This run uses the IHP SG13G2 PDK with a modified .lib file. The gates' delay, capacitance and power values were changed, so the results differ from those of the original IHP SG13G2. The other PDK files (.lef, .gds, wire RC) are unchanged.

--- src/rtl/camera_config.sv ---
// OV7670 bring-up sequencer: walks the register ROM and issues a write-only SCCB
// transaction for each {reg, value} entry, with a delay marker and an end marker.
module camera_config #(
    parameter int         CLK_FREQ     = 25_000_000,
    parameter int         SCCB_FREQ    = 100_000,
    parameter logic [7:0] DEV_ADDR     = 8'h42,
    parameter int         DELAY_CYCLES = 250_000
) (
    input  logic        i_clk,
    input  logic        i_rstn,
    input  logic        i_start,
    output logic [7:0]  o_addr,
    input  logic [15:0] i_dout,
    output logic        o_busy,
    output logic        o_done,
    output logic        o_sioc,
    output logic        o_siod,
    output logic        o_siod_oe
);

    localparam int QTR = CLK_FREQ / (4 * SCCB_FREQ);
    localparam int QW  = (QTR > 1) ? $clog2(QTR) : 1;
    localparam int DW  = (DELAY_CYCLES > 1) ? $clog2(DELAY_CYCLES) : 1;

    typedef enum logic [3:0] {
        S_IDLE, S_FETCH, S_WAIT, S_DECODE, S_START,
        S_BITS, S_STOP, S_GAP, S_DELAY, S_DONE
    } state_t;

    state_t         state_q, state_d;
    logic [QW-1:0]  qcnt_q;
    logic [1:0]     qtr_q;
    logic [4:0]     bit_idx_q;
    logic [DW-1:0]  dly_cnt_q;
    logic [15:0]    tx_data;
    logic [26:0]    tx_frame;

    logic bus_state, qtr_end, bit_end, dly_end, start_acc, entry_end, dc_bit;

    assign bus_state = (state_q == S_START) || (state_q == S_BITS) ||
                       (state_q == S_STOP)  || (state_q == S_GAP);
    assign qtr_end   = (qcnt_q == QW'(QTR - 1));
    assign bit_end   = qtr_end && (qtr_q == 2'd3);
    assign dly_end   = (dly_cnt_q == DW'(DELAY_CYCLES - 1));
    assign start_acc = i_start && ((state_q == S_IDLE) || (state_q == S_DONE));
    assign entry_end = ((state_q == S_GAP) && bit_end) || ((state_q == S_DELAY) && dly_end);

    // Each byte is followed by a released don't-care (ACK) slot; ACK is never sampled.
    assign tx_frame  = {DEV_ADDR, 1'b1, tx_data[15:8], 1'b1, tx_data[7:0], 1'b1};
    assign dc_bit    = (bit_idx_q == 5'd8) || (bit_idx_q == 5'd17) || (bit_idx_q == 5'd26);

    always_ff @(posedge i_clk or negedge i_rstn) begin
        if (!i_rstn) begin
            state_q <= S_IDLE;
        end else begin
            state_q <= state_d;
        end
    end

    always_comb begin
        state_d = state_q;
        case (state_q)
            S_IDLE, S_DONE: if (i_start) state_d = S_FETCH;
            S_FETCH:        state_d = S_WAIT;
            S_WAIT:         state_d = S_DECODE;
            S_DECODE: begin
                if (i_dout == 16'hFFFF)      state_d = S_DONE;
                else if (i_dout == 16'hFFF0) state_d = S_DELAY;
                else                         state_d = S_START;
            end
            S_START:        if (bit_end) state_d = S_BITS;
            S_BITS:         if (bit_end && (bit_idx_q == 5'd26)) state_d = S_STOP;
            S_STOP:         if (bit_end) state_d = S_GAP;
            S_GAP, S_DELAY: if (entry_end) state_d = (o_addr == 8'hFF) ? S_DONE : S_FETCH;
            default:        state_d = S_IDLE;
        endcase
    end

    always_comb begin
        o_busy    = 1'b1;
        o_done    = 1'b0;
        o_sioc    = 1'b1;
        o_siod    = 1'b1;
        o_siod_oe = 1'b0;
        case (state_q)
            S_IDLE: o_busy = 1'b0;
            S_DONE: begin
                o_busy = 1'b0;
                o_done = 1'b1;
            end
            S_START: begin
                o_siod_oe = 1'b1;
                o_siod    = (qtr_q == 2'd0);
                o_sioc    = !qtr_q[1];
            end
            S_BITS: begin
                o_siod_oe = !dc_bit;
                o_siod    = dc_bit ? 1'b1 : tx_frame[5'd26 - bit_idx_q];
                o_sioc    = qtr_q[1];
            end
            S_STOP: begin
                o_sioc    = (qtr_q != 2'd0);
                o_siod_oe = !qtr_q[1];
                o_siod    = qtr_q[1];
            end
            default: ;
        endcase
    end

    // Quarter/bit timing restarts from zero on entry to every bus phase.
    always_ff @(posedge i_clk or negedge i_rstn) begin
        if (!i_rstn) begin
            qcnt_q    <= '0;
            qtr_q     <= 2'd0;
            bit_idx_q <= 5'd0;
            dly_cnt_q <= '0;
        end else begin
            if (bus_state) begin
                if (qtr_end) begin
                    qcnt_q <= '0;
                    qtr_q  <= qtr_q + 2'd1;
                end else begin
                    qcnt_q <= qcnt_q + QW'(1);
                end
            end else begin
                qcnt_q <= '0;
                qtr_q  <= 2'd0;
            end

            if (state_q != S_BITS)  bit_idx_q <= 5'd0;
            else if (bit_end)       bit_idx_q <= bit_idx_q + 5'd1;

            if (state_q != S_DELAY) dly_cnt_q <= '0;
            else                    dly_cnt_q <= dly_cnt_q + DW'(1);
        end
    end

    always_ff @(posedge i_clk or negedge i_rstn) begin
        if (!i_rstn) begin
            o_addr <= 8'd0;
        end else if (start_acc) begin
            o_addr <= 8'd0;
        end else if (entry_end && (o_addr != 8'hFF)) begin
            o_addr <= o_addr + 8'd1;
        end
    end

    always_ff @(posedge i_clk) begin
        if (state_q == S_DECODE) tx_data <= i_dout;
    end

endmodule

--- config.mk ---
export PLATFORM = ihp-sg13g2
export DESIGN_NAME = camera_config
export DESIGN_NICKNAME = d
export VERILOG_FILES = /design/src/rtl/camera_config.sv
export SDC_FILE = /design/constraint.sdc
export NUM_CORES = 1
export LEC_CHECK = 0
export BUFFER_PORTS_ARGS = -buffer_cell sg13g2_buf_2
export CAP_MARGIN = 0
export CORE_ASPECT_RATIO = 0.8
export CORE_MARGIN = 20
export CORE_UTILIZATION = 43
export DETAILED_ROUTE_END_ITERATION = 6
export GPL_ROUTABILITY_DRIVEN = 0
export LIB_FILES = /design/modified/sg13g2_stdcell_typ_1p20V_25C.lib
export PLACE_DENSITY = 0.59
export SLEW_MARGIN = 20
export SYNTH_ARGS = -nofsm -noshare
export SYNTH_HDL_FRONTEND = slang
export SYNTH_SLANG_ARGS = --single-unit
--- constraint.sdc ---
create_clock -name i_clk -period 5.1 [get_ports i_clk]
set_input_delay 0.255 -clock i_clk [delete_from_list [all_inputs] [get_ports i_clk]]
set_output_delay 0.255 -clock i_clk [all_outputs]
set_load 0.03 [all_outputs]
--- ihp-sg13g2_excerpts/config.mk ---
# Excerpt of ihp-sg13g2/config.mk
# The design's config.mk overrides what is set with ?=.
export DONT_USE_CELLS += \
sg13g2_lgcp_1 \
sg13g2_sighold \
sg13g2_slgcp_1 \
sg13g2_dfrbp_2
export IO_PLACER_V ?= Metal2
export IO_PLACER_H ?= Metal3
export CORE_MARGIN ?= 17.5
export PLACE_DENSITY ?= 0.65
export MIN_ROUTING_LAYER    ?= Metal2
export MAX_ROUTING_LAYER    ?= Metal5
--- ihp-sg13g2_excerpts/tech.lef ---
# Excerpt of ihp-sg13g2/lef/sg13g2_tech.lef
LAYER Metal2
  TYPE ROUTING ;
  DIRECTION VERTICAL ;
  PITCH 0.48 ;
  WIDTH 0.20 ;
END Metal2
LAYER Metal3
  TYPE ROUTING ;
  DIRECTION HORIZONTAL ;
  PITCH 0.42 ;
  WIDTH 0.20 ;
END Metal3
LAYER Metal4
  TYPE ROUTING ;
  DIRECTION VERTICAL ;
  PITCH 0.48 ;
  WIDTH 0.20 ;
END Metal4
LAYER Metal5
  TYPE ROUTING ;
  DIRECTION HORIZONTAL ;
  PITCH 0.42 ;
  WIDTH 0.20 ;
END Metal5
# Excerpt of ihp-sg13g2/lef/sg13g2_stdcell.lef
SITE CoreSite
  CLASS CORE ;
  SIZE 0.48 BY 3.78 ;
END CoreSite
--- ihp-sg13g2_excerpts/setRC.tcl ---
# Excerpt of ihp-sg13g2/setRC.tcl
# Resistance in kohm and capacitance in pF, per um of wire. Final timing uses extracted values instead.
set_layer_rc -layer Metal2 -resistance 2.53519E-03 -capacitance 1.69121E-04
set_layer_rc -layer Metal3 -resistance 1.54329E-03 -capacitance 1.82832E-04
set_layer_rc -layer Metal4 -resistance 6.31424E-04 -capacitance 1.66454E-04
set_layer_rc -layer Metal5 -resistance 6.84051E-04 -capacitance 8.57431E-05
set_wire_rc -signal -resistance 2.07259E-03 -capacitance 1.73072E-04
set_wire_rc -clock -resistance 2.48603E-03 -capacitance 1.44812E-04
--- ihp-sg13g2_excerpts/modified/cells.lib ---
/* modified .lib: these are not the original PDK's values */
/* Excerpt of the modified library that the flow read. It holds, for a selection of cell families,
   the type with the most total area after synthesis (run 1). Some cells of the worst setup path
   after layout (run 1) are included. Some of that path's arcs have their delay table, with only the
   index points near the path's slews and loads. Where several tables fit an arc's edges, the
   slowest sets its delay; tables that set no delay on this path are left out. The other tables are
   samples, cut to their first index points. Everything else is left out. */
/* /design/modified/sg13g2_stdcell_typ_1p20V_25C.lib (modified) */
library (sg13g2_stdcell_typ_1p20V_25C) {
  delay_model : table_lookup;
  capacitive_load_unit (1,pf);
  leakage_power_unit : "1pW";
  time_unit : "1ns";
  voltage_unit : "1V";
  input_threshold_pct_fall : 50;
  input_threshold_pct_rise : 50;
  nom_voltage : 1.2;
  output_threshold_pct_fall : 50;
  output_threshold_pct_rise : 50;
  slew_lower_threshold_pct_fall : 20;
  slew_lower_threshold_pct_rise : 20;
  slew_upper_threshold_pct_fall : 80;
  slew_upper_threshold_pct_rise : 80;
  power_lut_template (POWER_7x7ds1) {
    variable_1 : input_transition_time;
    variable_2 : total_output_net_capacitance;
  }
  lu_table_template (TIMING_DELAY_7x7ds1) {
    variable_1 : input_net_transition;
    variable_2 : total_output_net_capacitance;
  }
  power_lut_template (passive_POWER_7x1ds1) {
    variable_1 : input_transition_time;
  }
  cell (sg13g2_a21oi_1) {
    area : 9.072;
    cell_leakage_power : 56.0937;
    pin (Y) {
      direction : "output";
      function : "!((A1*A2)+B1)";
    }
    pin (A1) {
      direction : "input";
      capacitance : 0.00289336;
    }
    pin (A2) {
      direction : "input";
      capacitance : 0.00292751;
    }
    pin (B1) {
      direction : "input";
      capacitance : 0.00276316;
    }
  }
  cell (sg13g2_a221oi_1) {
    area : 14.5152;
    pin (Y) {
      direction : "output";
      function : "!((A1*A2)+(B1*B2)+C1)";
      timing () {
        related_pin : "B1";
        timing_sense : negative_unate;
        timing_type : combinational;
        when : "(A1 * !A2 * B2 * !C1)";
        cell_rise (TIMING_DELAY_7x7ds1) {
          index_1 ("0.174, 0.3294");
          index_2 ("0.001, 0.0234, 0.039");
          values ( \
            "0.201052, 0.499722, 0.696391", \
            "0.241312, 0.571238, 0.77194" \
          );
        }
      }
    }
    pin (A1) {
      direction : "input";
      capacitance : 0.00284789;
    }
    pin (A2) {
      direction : "input";
      capacitance : 0.00288237;
    }
    pin (B1) {
      direction : "input";
      capacitance : 0.00280755;
    }
    pin (B2) {
      direction : "input";
      capacitance : 0.00289977;
    }
    pin (C1) {
      direction : "input";
      capacitance : 0.00274166;
    }
  }
  cell (sg13g2_and4_1) {
    area : 14.5152;
    cell_leakage_power : 97.2218;
    pin (X) {
      direction : "output";
      function : "(A*B*C*D)";
      timing () {
        related_pin : "A";
        timing_sense : positive_unate;
        timing_type : combinational;
        cell_rise (TIMING_DELAY_7x7ds1) {
          index_1 ("0.0186, 0.0966");
          index_2 ("0.001, 0.0234, 0.039");
          values ( \
            "0.167261, 0.289075, 0.35606", \
            "0.211474, 0.334297, 0.401163" \
          );
        }
      }
    }
    pin (A) {
      direction : "input";
      capacitance : 0.00225128;
    }
    pin (B) {
      direction : "input";
      capacitance : 0.002371;
    }
    pin (C) {
      direction : "input";
      capacitance : 0.00236663;
    }
    pin (D) {
      direction : "input";
      capacitance : 0.00237419;
    }
  }
  cell (sg13g2_buf_1) {
    area : 7.2576;
    cell_leakage_power : 44.1268;
    pin (X) {
      direction : "output";
      function : "A";
      timing () {
        related_pin : "A";
        timing_sense : positive_unate;
        timing_type : combinational;
        cell_rise (TIMING_DELAY_7x7ds1) {
          index_1 ("0.0186, 0.0966");
          index_2 ("0.001, 0.0234");
          values ( \
            "0.0581501, 0.134919", \
            "0.0970799, 0.174597" \
          );
        }
      }
    }
    pin (A) {
      direction : "input";
      capacitance : 0.00301031;
    }
  }
  cell (sg13g2_dfrbpq_1) {
    area : 48.9888;
    cell_leakage_power : 280.784;
    pin (Q) {
      direction : "output";
      function : "IQ";
      timing () {
        related_pin : "CLK";
        timing_sense : non_unate;
        timing_type : rising_edge;
        cell_rise (TIMING_DELAY_7x7ds1) {
          index_1 ("0.0186, 0.0966");
          index_2 ("0.001, 0.0234, 0.039");
          values ( \
            "0.131302, 0.186107, 0.222492", \
            "0.162862, 0.21815, 0.254633" \
          );
        }
      }
    }
    pin (CLK) {
      direction : "input";
      capacitance : 0.0034621;
      internal_power () {
        rise_power (passive_POWER_7x1ds1) {
          index_1 ("0.0186, 0.0966");
          values ( \
            "0.0133666, 0.0128992" \
          );
        }
      }
    }
    pin (D) {
      direction : "input";
      capacitance : 0.00177452;
    }
    pin (RESET_B) {
      direction : "input";
      capacitance : 0.00635832;
    }
    ff (IQ,IQN) {
      clear : "RESET_B'";
      clocked_on : "CLK";
      next_state : "D";
    }
  }
  cell (sg13g2_inv_1) {
    area : 5.4432;
    cell_leakage_power : 28.9815;
    pin (Y) {
      direction : "output";
      function : "!(A)";
      timing () {
        related_pin : "A";
        timing_sense : negative_unate;
        timing_type : combinational;
        cell_rise (TIMING_DELAY_7x7ds1) {
          index_1 ("0.0186, 0.0966");
          index_2 ("0.001, 0.0234");
          values ( \
            "0.0238551, 0.0984804", \
            "0.0462067, 0.14776" \
          );
        }
      }
    }
    pin (A) {
      direction : "input";
      capacitance : 0.00369901;
    }
  }
  cell (sg13g2_mux2_1) {
    area : 18.144;
    cell_leakage_power : 123.169;
    pin (X) {
      direction : "output";
      function : "(!S*A0)+(S*A1)";
      timing () {
        related_pin : "S";
        timing_sense : negative_unate;
        timing_type : combinational;
        when : "(A0 * !A1)";
        cell_fall (TIMING_DELAY_7x7ds1) {
          index_1 ("0.3294, 0.6408");
          index_2 ("0.001, 0.0234");
          values ( \
            "0.333435, 0.431747", \
            "0.399941, 0.498289" \
          );
        }
      }
      internal_power () {
        related_pin : "S";
        rise_power (POWER_7x7ds1) {
          index_1 ("0.0186, 0.0966");
          index_2 ("0.001, 0.0234");
          values ( \
            "0.0114367, 0.0119163", \
            "0.0113216, 0.0117769" \
          );
        }
      }
    }
    pin (A0) {
      direction : "input";
      capacitance : 0.00344788;
    }
    pin (A1) {
      direction : "input";
      capacitance : 0.00357692;
    }
    pin (S) {
      direction : "input";
      capacitance : 0.00626238;
    }
  }
  cell (sg13g2_nand2_1) {
    area : 7.2576;
    cell_leakage_power : 43.0602;
    pin (Y) {
      direction : "output";
      function : "!(A*B)";
      timing () {
        related_pin : "B";
        timing_sense : negative_unate;
        timing_type : combinational;
        cell_fall (TIMING_DELAY_7x7ds1) {
          index_1 ("0.3294, 0.6408, 1.263");
          index_2 ("0.001, 0.0234");
          values ( \
            "0.0997197, 0.267393", \
            "0.126063, 0.353479", \
            "0.163497, 0.480759" \
          );
        }
      }
    }
    pin (A) {
      direction : "input";
      capacitance : 0.00297251;
    }
    pin (B) {
      direction : "input";
      capacitance : 0.00306746;
    }
  }
  cell (sg13g2_nor2_1) {
    area : 7.2576;
    cell_leakage_power : 33.9986;
    pin (Y) {
      direction : "output";
      function : "!(A+B)";
      internal_power () {
        related_pin : "B";
        rise_power (POWER_7x7ds1) {
          index_1 ("0.0186, 0.0966, 0.174");
          index_2 ("0.001, 0.0234");
          values ( \
            "0.00345672, 0.00410326", \
            "0.00332763, 0.00371129", \
            "0.00356609, 0.00367706" \
          );
        }
      }
    }
    pin (A) {
      direction : "input";
      capacitance : 0.0026758;
    }
    pin (B) {
      direction : "input";
      capacitance : 0.00256877;
    }
  }
  cell (sg13g2_nor4_2) {
    area : 21.7728;
    pin (Y) {
      direction : "output";
      function : "!(A+B+C+D)";
      timing () {
        related_pin : "D";
        timing_sense : negative_unate;
        timing_type : combinational;
        cell_rise (TIMING_DELAY_7x7ds1) {
          index_1 ("0.174, 0.3294");
          index_2 ("0.001, 0.0468");
          values ( \
            "0.169144, 0.636394", \
            "0.209643, 0.729632" \
          );
        }
      }
    }
    pin (A) {
      direction : "input";
      capacitance : 0.00506781;
    }
    pin (B) {
      direction : "input";
      capacitance : 0.0050311;
    }
    pin (C) {
      direction : "input";
      capacitance : 0.00499141;
    }
    pin (D) {
      direction : "input";
      capacitance : 0.00486989;
    }
  }
  cell (sg13g2_o21ai_1) {
    area : 9.072;
    cell_leakage_power : 91.1808;
    pin (Y) {
      direction : "output";
      function : "!((A1+A2)*B1)";
      timing () {
        related_pin : "A1";
        timing_sense : negative_unate;
        timing_type : combinational;
        cell_rise (TIMING_DELAY_7x7ds1) {
          index_1 ("0.0186, 0.0966, 0.174");
          index_2 ("0.001, 0.0234, 0.039");
          values ( \
            "0.0568153, 0.190083, 0.281336", \
            "0.0810461, 0.217627, 0.309121", \
            "0.0968014, 0.2412, 0.333029" \
          );
        }
      }
    }
    pin (A1) {
      direction : "input";
      capacitance : 0.00350641;
    }
    pin (A2) {
      direction : "input";
      capacitance : 0.00347422;
    }
    pin (B1) {
      direction : "input";
      capacitance : 0.00333802;
    }
  }
  cell (sg13g2_or4_1) {
    area : 14.5152;
    cell_leakage_power : 69.501;
    pin (X) {
      direction : "output";
      function : "(A+B+C+D)";
      timing () {
        related_pin : "A";
        timing_sense : positive_unate;
        timing_type : combinational;
        cell_rise (TIMING_DELAY_7x7ds1) {
          index_1 ("0.0186, 0.0966");
          index_2 ("0.001, 0.0234");
          values ( \
            "0.090517, 0.183836", \
            "0.148244, 0.241358" \
          );
        }
      }
    }
    pin (A) {
      direction : "input";
      capacitance : 0.00266549;
    }
    pin (B) {
      direction : "input";
      capacitance : 0.00257206;
    }
    pin (C) {
      direction : "input";
      capacitance : 0.00253832;
    }
    pin (D) {
      direction : "input";
      capacitance : 0.00245376;
    }
  }
  cell (sg13g2_tiehi) {
    area : 7.2576;
    cell_leakage_power : 20.3231;
    pin (L_HI) {
      direction : "output";
      function : "1";
    }
  }
  cell (sg13g2_xnor2_1) {
    area : 14.5152;
    cell_leakage_power : 105.174;
    pin (Y) {
      direction : "output";
      function : "!(A^B)";
      timing () {
        related_pin : "A";
        timing_sense : non_unate;
        timing_type : combinational;
        cell_rise (TIMING_DELAY_7x7ds1) {
          index_1 ("0.0186, 0.0966");
          index_2 ("0.001, 0.0234");
          values ( \
            "0.0576599, 0.1976", \
            "0.0868541, 0.231698" \
          );
        }
      }
    }
    pin (A) {
      direction : "input";
      capacitance : 0.00730833;
    }
    pin (B) {
      direction : "input";
      capacitance : 0.0066148;
    }
  }
}
(results with the modified .lib)
The excerpt's cells in the synthesized netlist (run 1)
- instances and area (cell ; count ; total area (um2)):
    dfrbpq_1 ; 59 ; 2890.3
    mux2_1 ; 21 ; 381.0
    nor2_1 ; 45 ; 326.6
    xnor2_1 ; 16 ; 232.2
    o21ai_1 ; 20 ; 181.4
    nand2_1 ; 22 ; 159.7
    a21oi_1 ; 17 ; 154.2
    a221oi_1 ; 7 ; 101.6
    and4_1 ; 7 ; 101.6
    buf_1 ; 13 ; 94.3
    inv_1 ; 15 ; 81.6
    or4_1 ; 3 ; 43.5
    nor4_2 ; 1 ; 21.8
    tiehi ; 1 ; 7.3
    types not in the excerpt (16) ; 94 ; 1005.0
    all cells ; 341 ; 5782.3

Cell delays on the worst setup path of the routed design (run 1)
Extracted parasitics: loads include the wires, and delays are computed at the effective capacitance, not at the whole load.
- kind: flip-flop to flip-flop
- launch clock arrival: 0.4456 ns
- arc by arc (cell ; arc ; transitions ; input wire delay (ns) ; input transition (ns) ; fanout ; load capacitance (pF) ; arc delay (ns) ; output arrival (ns)):
    dfrbpq_1 ; CLK to Q ; rise to rise ; 0.0000 ; 0.0427 ; 6 ; 0.0296 ; 0.2103 ; 0.6559
    nand4_1 ; A to Y ; rise to fall ; 0.0003 ; 0.1056 ; 4 ; 0.0189 ; 0.2542 ; 0.9104
    nor4_2 ; D to Y ; fall to rise ; 0.0003 ; 0.2564 ; 5 ; 0.0318 ; 0.5230 ; 1.4337
    nand2_1 ; B to Y ; rise to fall ; 0.0007 ; 0.5377 ; 3 ; 0.0151 ; 0.2475 ; 1.6819
    a221oi_1 ; B1 to Y ; fall to rise ; 0.0002 ; 0.1818 ; 5 ; 0.0314 ; 0.6036 ; 2.2856
    mux2_1 ; S to X ; rise to fall ; 0.0004 ; 0.6278 ; 1 ; 0.0046 ; 0.4130 ; 2.6991
    a21o_1 ; B1 to X ; fall to fall ; 0.0000 ; 0.0673 ; 1 ; 0.0026 ; 0.1633 ; 2.8624
- arrival time: 2.8624 ns
- data required time: 5.4502 ns
- slack: 2.5878 ns

(results with the modified .lib)
==> impl_results.md, run 1 <==
* CORE AREA at about 13,000 um2
* DRC Markers at 0
* TritonCTS Buffers at 17
* Post-DP HPWL at approximately 7300 um
* Critical Path Start: qcnt_q[0]
* Finished Cell Area at ~6600 um2
* Starting Density at between 40% and 50%
* Total negative slack at 0 ns
* Final period util at 49.3%
* Ports at 32
* CTS max path bufs at 2
* VDD IR max at 3.47 mV
* Total power at 1.93 mW
* Worst-skew pair later-pin latency at about 0.45 ns
* CTS sink count at 59
* Final core occ at 52.2%
* Vias in the first global route at around 2,600
* # Post-CTS Setup Buffers at 0
* WP data arrival at about 2.9 ns
* Cells along the critical path: nand4_1, nor4_2, nand2_1, a221oi_1, mux2_1, a21o_1
* Main synth FF type: dfrbpq_1
* Max-cap viol count at 0
* Initial antenna violation count at 0
* R2r startpoint: qcnt_q[0]
* Antenna diodes at 0
* FILL cells at just over 700
* Cts hold-fix bufs at 1
* Synth top area share at 50.0%
* Top post-synthesis cells by count: dfrbpq_1 (59), nor2_1 (45), nand2_1 (22)
* Failing checks: fanout limit
* Total wire length at roughly 9900 um
* DRT iter0 DRCs at 140
* Share of cells above drive strength 1 at between 10% and 20%
* Max Fanout on Critical Path at 6
* Yosys warning total at 1
* Post-Syn Instances at 341
* Worst Path Class, Setup: register to register
* Clock Skews at 0.00505 ns
* Netlist cell types at 30
* All-Layer GR Usage at under 10%
* CP max stage cell: a221oi_1
* Pins over their fanout limit at 1
* Critical path required time at roughly 5.5 ns
* First-pass GRT wire length at 16,100 um
* Worst R2R Setup Slack at 2.59 ns
* Mapped cell area at between 5000 and 6000 um2
* CTS tree: built
* Worst slew margin relative to its limit at 50.5%
* Most instantiated library cell after synthesis: dfrbpq_1
* Leakage at 156 nW
* PD cells at 291 nW/um2
* Reg2Reg Depth at 6
* Number of antenna-violating nets in the routed design at 0
* Clock root buffer: buf_4
* Period minus WS final at 2.51 ns
* Site row count at 26
* Die area at 24,400 um2
* Initial DRT Pass Iterations at 4
* Worst-Margin Slew at roughly 1.2 ns
* Slowest stage delay, CP at 0.60 ns
* Die Y at about 140 um
* Synthesized area per cell at 17.0 um2
* Avg WL per Cell at about 24 um
* Status: complete, but fails checks
* Register area share after synthesis at 50.0%
* Fmax at ~0.4 GHz
* Setup-failing EPs final at 0
* Unrepaired setup endpoints after global routing: no
* Layout area overhead at 14.6%
* Area leader, netlist: dfrbpq_1
* Crit start category: register
* Reg-to-reg endpoint: state_q[1]
* Dpl cell area at ~6200 um2
* Final hold viol count at 0
* Synthesis-stage register bit count at 59
* Global route overflow at 0
* Final net count at 429
* Slew Limit Fails at 0
* Clock-pin slew of the registers on the worst-case setup and hold paths at 0.04 ns
* Worst setup endpoint: state_q[1]
* Largest net degree at the start of global routing at 17
* Vias per Instance at around 6.1
* H-Tree Depth at 4
* IO Port Bufs at 31
* Crit. End Element: register
* Worst Hold Class: primary input to asynchronous set/reset pin
* Vias at 2,509
* Tapcell count at 0
* PostCTS Resize Cnt at 0
* Synth area leaders: dfrbpq_1 (50%), mux2_1 (6.6%), nor2_1 (5.6%), xnor2_1 (4.0%), xor2_1 (4.0%)
* Die Wd at around 170 um
## where the power goes
group	switching, mW	total, mW	internal (mW)
clock	0.165	0.563	0.398
sequential	0.0661	1.00	0.936
combinational	0.156	0.365	0.210
total	0.387	1.93	1.54
## kinds of logic after synthesis
kind of cell / count (synthesis) / synth area share, %
buffers and inverters: 30 / 3.36
and+or+nand+nor: 144 / 22.3
xor gates and xnor gates: 32 / 8.03
other: 1 / 0.126
DFF: 59 / 50.0
AOI/OAI and AO/OA: 54 / 9.60
muxes: 21 / 6.59
## how the worst min path moves through the flow
stage | end | cells past startpoint | from
2_1_floorplan | tx_data[10] | 2 | tx_data[10]
3_3_place_gp | tx_data[10] | 2 | tx_data[10]
3_5_place_dp | tx_data[10] | 2 | tx_data[10]
4_1_cts | tx_data[9] | 2 | i_dout[9]
5_1_grt | tx_data[9] | 2 | i_dout[9]
6_report | o_addr[5] | 1 | i_rstn
## worst max-delay path: cells and delay by family, from the launching register on
kind / cells / cell delay [ns]
and+or+nand+nor: 3 / 1.02
AOI/OAI and AO/OA: 2 / 0.76
DFF: 1 / 0.21
muxes: 1 / 0.41
## metal layers
layer	routed length (um)	global-route usage [%]	vias to the layer above	share of wire [%]
Metal1	-	-	1350	-
Metal2	5050	13.6	1142	51
Metal3	4820	10.4	17	48
Metal4	78	0	0	0.78
Metal5	0	0	-	0
## final cells by class
class                      count  area [um2]  share of cell area, %
sequential                    59        2890                   43.6
multi-input combinational    251        2690                   40.6
timing repair buffer          50         428                   6.46
clock buffer                  17         392                   5.91
tie                           16         116                   1.75
inverter                      15        81.6                   1.23
clock inverter                 5        27.2                  0.411
## layout by cell type, fill, tap and decap left out, types with 3 or more instances in the layout
cell type  netlist  final
nand4_1          9      9
o21ai_1         20     20
nor3_1           9      9
a21o_1           5      5
a221oi_1         7      7
nor2b_1         11     11
and2_1           7      7
nor2_1          45     45
nand3_1         12     12
xnor2_1         16     16
inv_1           15     20
buf_2            2     31
a22oi_1          5      5
mux2_1          21     21
or4_1            3      3
dfrbpq_1        59     59
nand2_1         22     22
tiehi            1     16
a21oi_1         17     17
xor2_1          16     16
buf_1           13     18
and4_1           7      7
nand2b_1         9      9
buf_8            0     16
## stage by stage
stage	instances	setup slack, ns	hold slack, ns
2_1_floorplan	356	3.29	0.251
5_1_grt	413	2.43	0.0231
3_5_place_dp	390	2.65	0.283
6_report	413	2.59	0.0508
3_3_place_gp	390	2.81	0.283
4_1_cts	413	2.60	0.0302
## registers in the layout (all words and copies together), names as in the netlist
register	flops
qtr_q	2
state_q	4
qcnt_q	6
dly_cnt_q	18
bit_idx_q	5
tx_data	16
o_addr	8
No activity file was read; power rests on OpenSTA's default activity.
==> run 2: changes to the inputs <==
==> constraint.sdc (replaced) <==
create_clock -name i_clk -period 2.4 [get_ports i_clk]
set_input_delay 0.12 -clock i_clk [delete_from_list [all_inputs] [get_ports i_clk]]
set_output_delay 0.12 -clock i_clk [all_outputs]
set_load 0.03 [all_outputs]
(results with the modified .lib)
==> impl_results.md, run 2 (synthesis gave the netlist of run 1 again) <==
* Max-cap viol count at 0 (unchanged)
* Fmax at 0.443 GHz
* Metal3 WL at 4700 um (-2.5%)
* Unrepaired setup endpoints after global routing: no
* Cells along the critical path: buf_2, nor2b_1, a21o_1, a221oi_1, a221oi_1, or4_1, buf_2
* Total negative slack at 0 ns (unchanged)
* Vias at 2,519 (+0.40%)
* Status: complete, but fails checks
* First-pass GRT wire length at 16,000 um (-1.0%)
* Avg WL per Cell at 22.0 um (-8.6%)
* DRC Markers at 0 (unchanged)
* Reg area at 2890 um2 (unchanged)
* Finished Cell Area at 6960 um2 (+5.0%)
* Multi-input logic area at 2690 um2 (unchanged)
* Flip-flop count of the largest register after layout at 18 (unchanged)
* CP max stage cell: a221oi_1
* Post-DP HPWL at 7170 um (-2.3%)
* Global route overflow at 0 (unchanged)
* Initial antenna violation count at 0 (unchanged)
* Total power at 4.12 mW (+110%)
* WP data arrival at 2.14 ns (-0.72 ns)
* Total wire length at 9620 um (-3.2%)
* PostCTS Resize Cnt at 0 (unchanged)
* Failing checks: fanout limit
* CORE AREA at 12,700 um2 (unchanged)
* Worst-skew pair later-pin latency at 0.44 ns (about the same)
* Largest net degree at the start of global routing at 17 (unchanged)
* Critical path required time at 2.28 ns (-3.17 ns)
* Tapcell count at 0 (unchanged)
* DR top layer: Metal4
* Slew Limit Fails at 0 (unchanged)
* DRT iter0 DRCs at 161 (+15%)
* Initial DRT Pass Iterations at 4 (unchanged)
* FILL cells at 705 (-1.3%)
* CTS tree: built
* Layout area overhead at 20.3%
* Antenna diodes at 0 (unchanged)
* Clock-pin slew of the registers on the worst-case setup and hold paths at 0.04 ns (about the same)
* # Post-CTS Setup Buffers at 0 (unchanged)
* Final net count at 453 (+5.6%)
* CTS max path bufs at 2 (unchanged)
* Max Fanout on Critical Path at 8 (+2)
* Slowest stage delay, CP at 0.30 ns (-0.30 ns)
* Largest regs: dly_cnt_q x18, tx_data x16, o_addr x8
* Leakage at 151 nW (-3.3%)
* Site row count at 26 (unchanged)
* PD cells at 593 nW/um2 (+100%)
* TritonCTS Buffers at 17 (unchanged)
* Critical Path Start: bit_idx_q[0]
* Worst slew margin relative to its limit at 84.5% (+34 points)
* Die area at 24,400 um2 (unchanged)
* Worst-Margin Slew at 0.389 ns (-0.852 ns)
* H-Tree Depth at 4 (unchanged)
* Crit. End Element: output port
* Clock Skews at 0.00443 ns (-0.000619 ns)
* CTS sink count at 59 (unchanged)
* Setup-failing EPs final at 0 (unchanged)
* VDD IR max at 4.19 mV (+21%)
* Hold Crit Start: tx_data[10]
* Share of cells above drive strength 1 at 12.1% (-0.22 points)
* Final core occ at 54.8% (+2.6 points)
* Ports at 32 (unchanged)
* Vias per Instance at 5.76 (-5.1%)
* Starting Density at 45.6% (unchanged)
* Period minus WS final at between 2 and 2.5 ns
* Crit start category: register
* Clock root buffer: buf_4
* WL Metal2 at 4840 um (-4.2%)
* Largest Register: dly_cnt_q
* Final hold viol count at 0 (unchanged)
* Number of antenna-violating nets in the routed design at 0 (unchanged)
* Die Y at 144 um (unchanged)
* Vias in the first global route at 2,704 (+2.5%)
* Final period util at 94.0%
* Worst Hold Class: register to register
* Die Wd at 170 um (unchanged)
* Commonest non-fill, non-tap cell in the layout: dfrbpq_1
* Worst Path Class, Setup: register to output port
* Metal4 WL at 89 um (+14%)
* Cts hold-fix bufs at 18 (+17)
* IO Port Bufs at 31 (unchanged)
* All-Layer GR Usage at 5.80% (-0.10 points)
* Most frequent cells in the layout: dfrbpq_1 (59), nor2_1 (45), buf_2 (33)
* Dpl cell area at 6250 um2 (+0.88%)
* Pins over their fanout limit at 1 (unchanged)
* R2r startpoint: qcnt_q[0]
[run 2: cell count changes in the layout (fill, tap and decap cells not counted)]
cell / previous run / this run
dlygate4sd3_1: 1 / 18
buf_2: 31 / 33
buf_1: 18 / 23
[run 2: report_power, final]
group	total [mW]	internal (mW)	switching, mW
registers	2.12	1.99	0.130
clock network	1.18	0.845	0.337
logic	0.820	0.481	0.339
total	4.12	3.32	0.806
[run 2: final cells by class]
| cell class | instances | share of cell area [%] |
|---|---|---|
| Inverter | 15 | 1.17 |
| Multi-Input combinational cell | 251 | 38.7 |
| Sequential cell | 59 | 41.5 |
| Clock buffer | 17 | 5.63 |
| Tie cell | 16 | 1.67 |
| Timing Repair Buffer | 74 | 10.9 |
| Clock inverter | 5 | 0.391 |
[run 2: worst max-delay path: cells and delay by family (launching register included)]
kind	cells	cell delay, ns
DFF	1	0.20
AOI/OAI and AO/OA	3	0.65
buffers and inverters	2	0.33
and+or+nand+nor	2	0.50
[run 2: path summary, 6_finish.rpt]
check / to / slack [ns] / cells past startpoint
worst min register to register: tx_data[10] / 0.28 / 2
worst max register to register: state_q[1] / 0.39 / 6
worst min-delay path: tx_data[10] / 0.28 / 2
min in group asynchronous: o_addr[5] / 0.31 / 2
worst max-delay path: o_siod / 0.14 / 7
max in group asynchronous: dly_cnt_q[16] / 1.37 / 4
[run 2: routing by layer]
metal	vias up	GRT usage, %
Metal5	-	0
Metal4	0	0
Metal3	10	10.2
Metal2	1110	13.4
Metal1	1399	-
[run 2: metrics by stage]
step / hold WS (ns) / instances / setup slack, ns
finish: 0.282 / 437 / 0.145
global route: 0.298 / 437 / 0.00508
CTS: 0.282 / 437 / 0.154
detailed placement: 0.276 / 397 / 0.379
global placement: 0.272 / 397 / 0.432
floorplan: 0.201 / 356 / 0.586
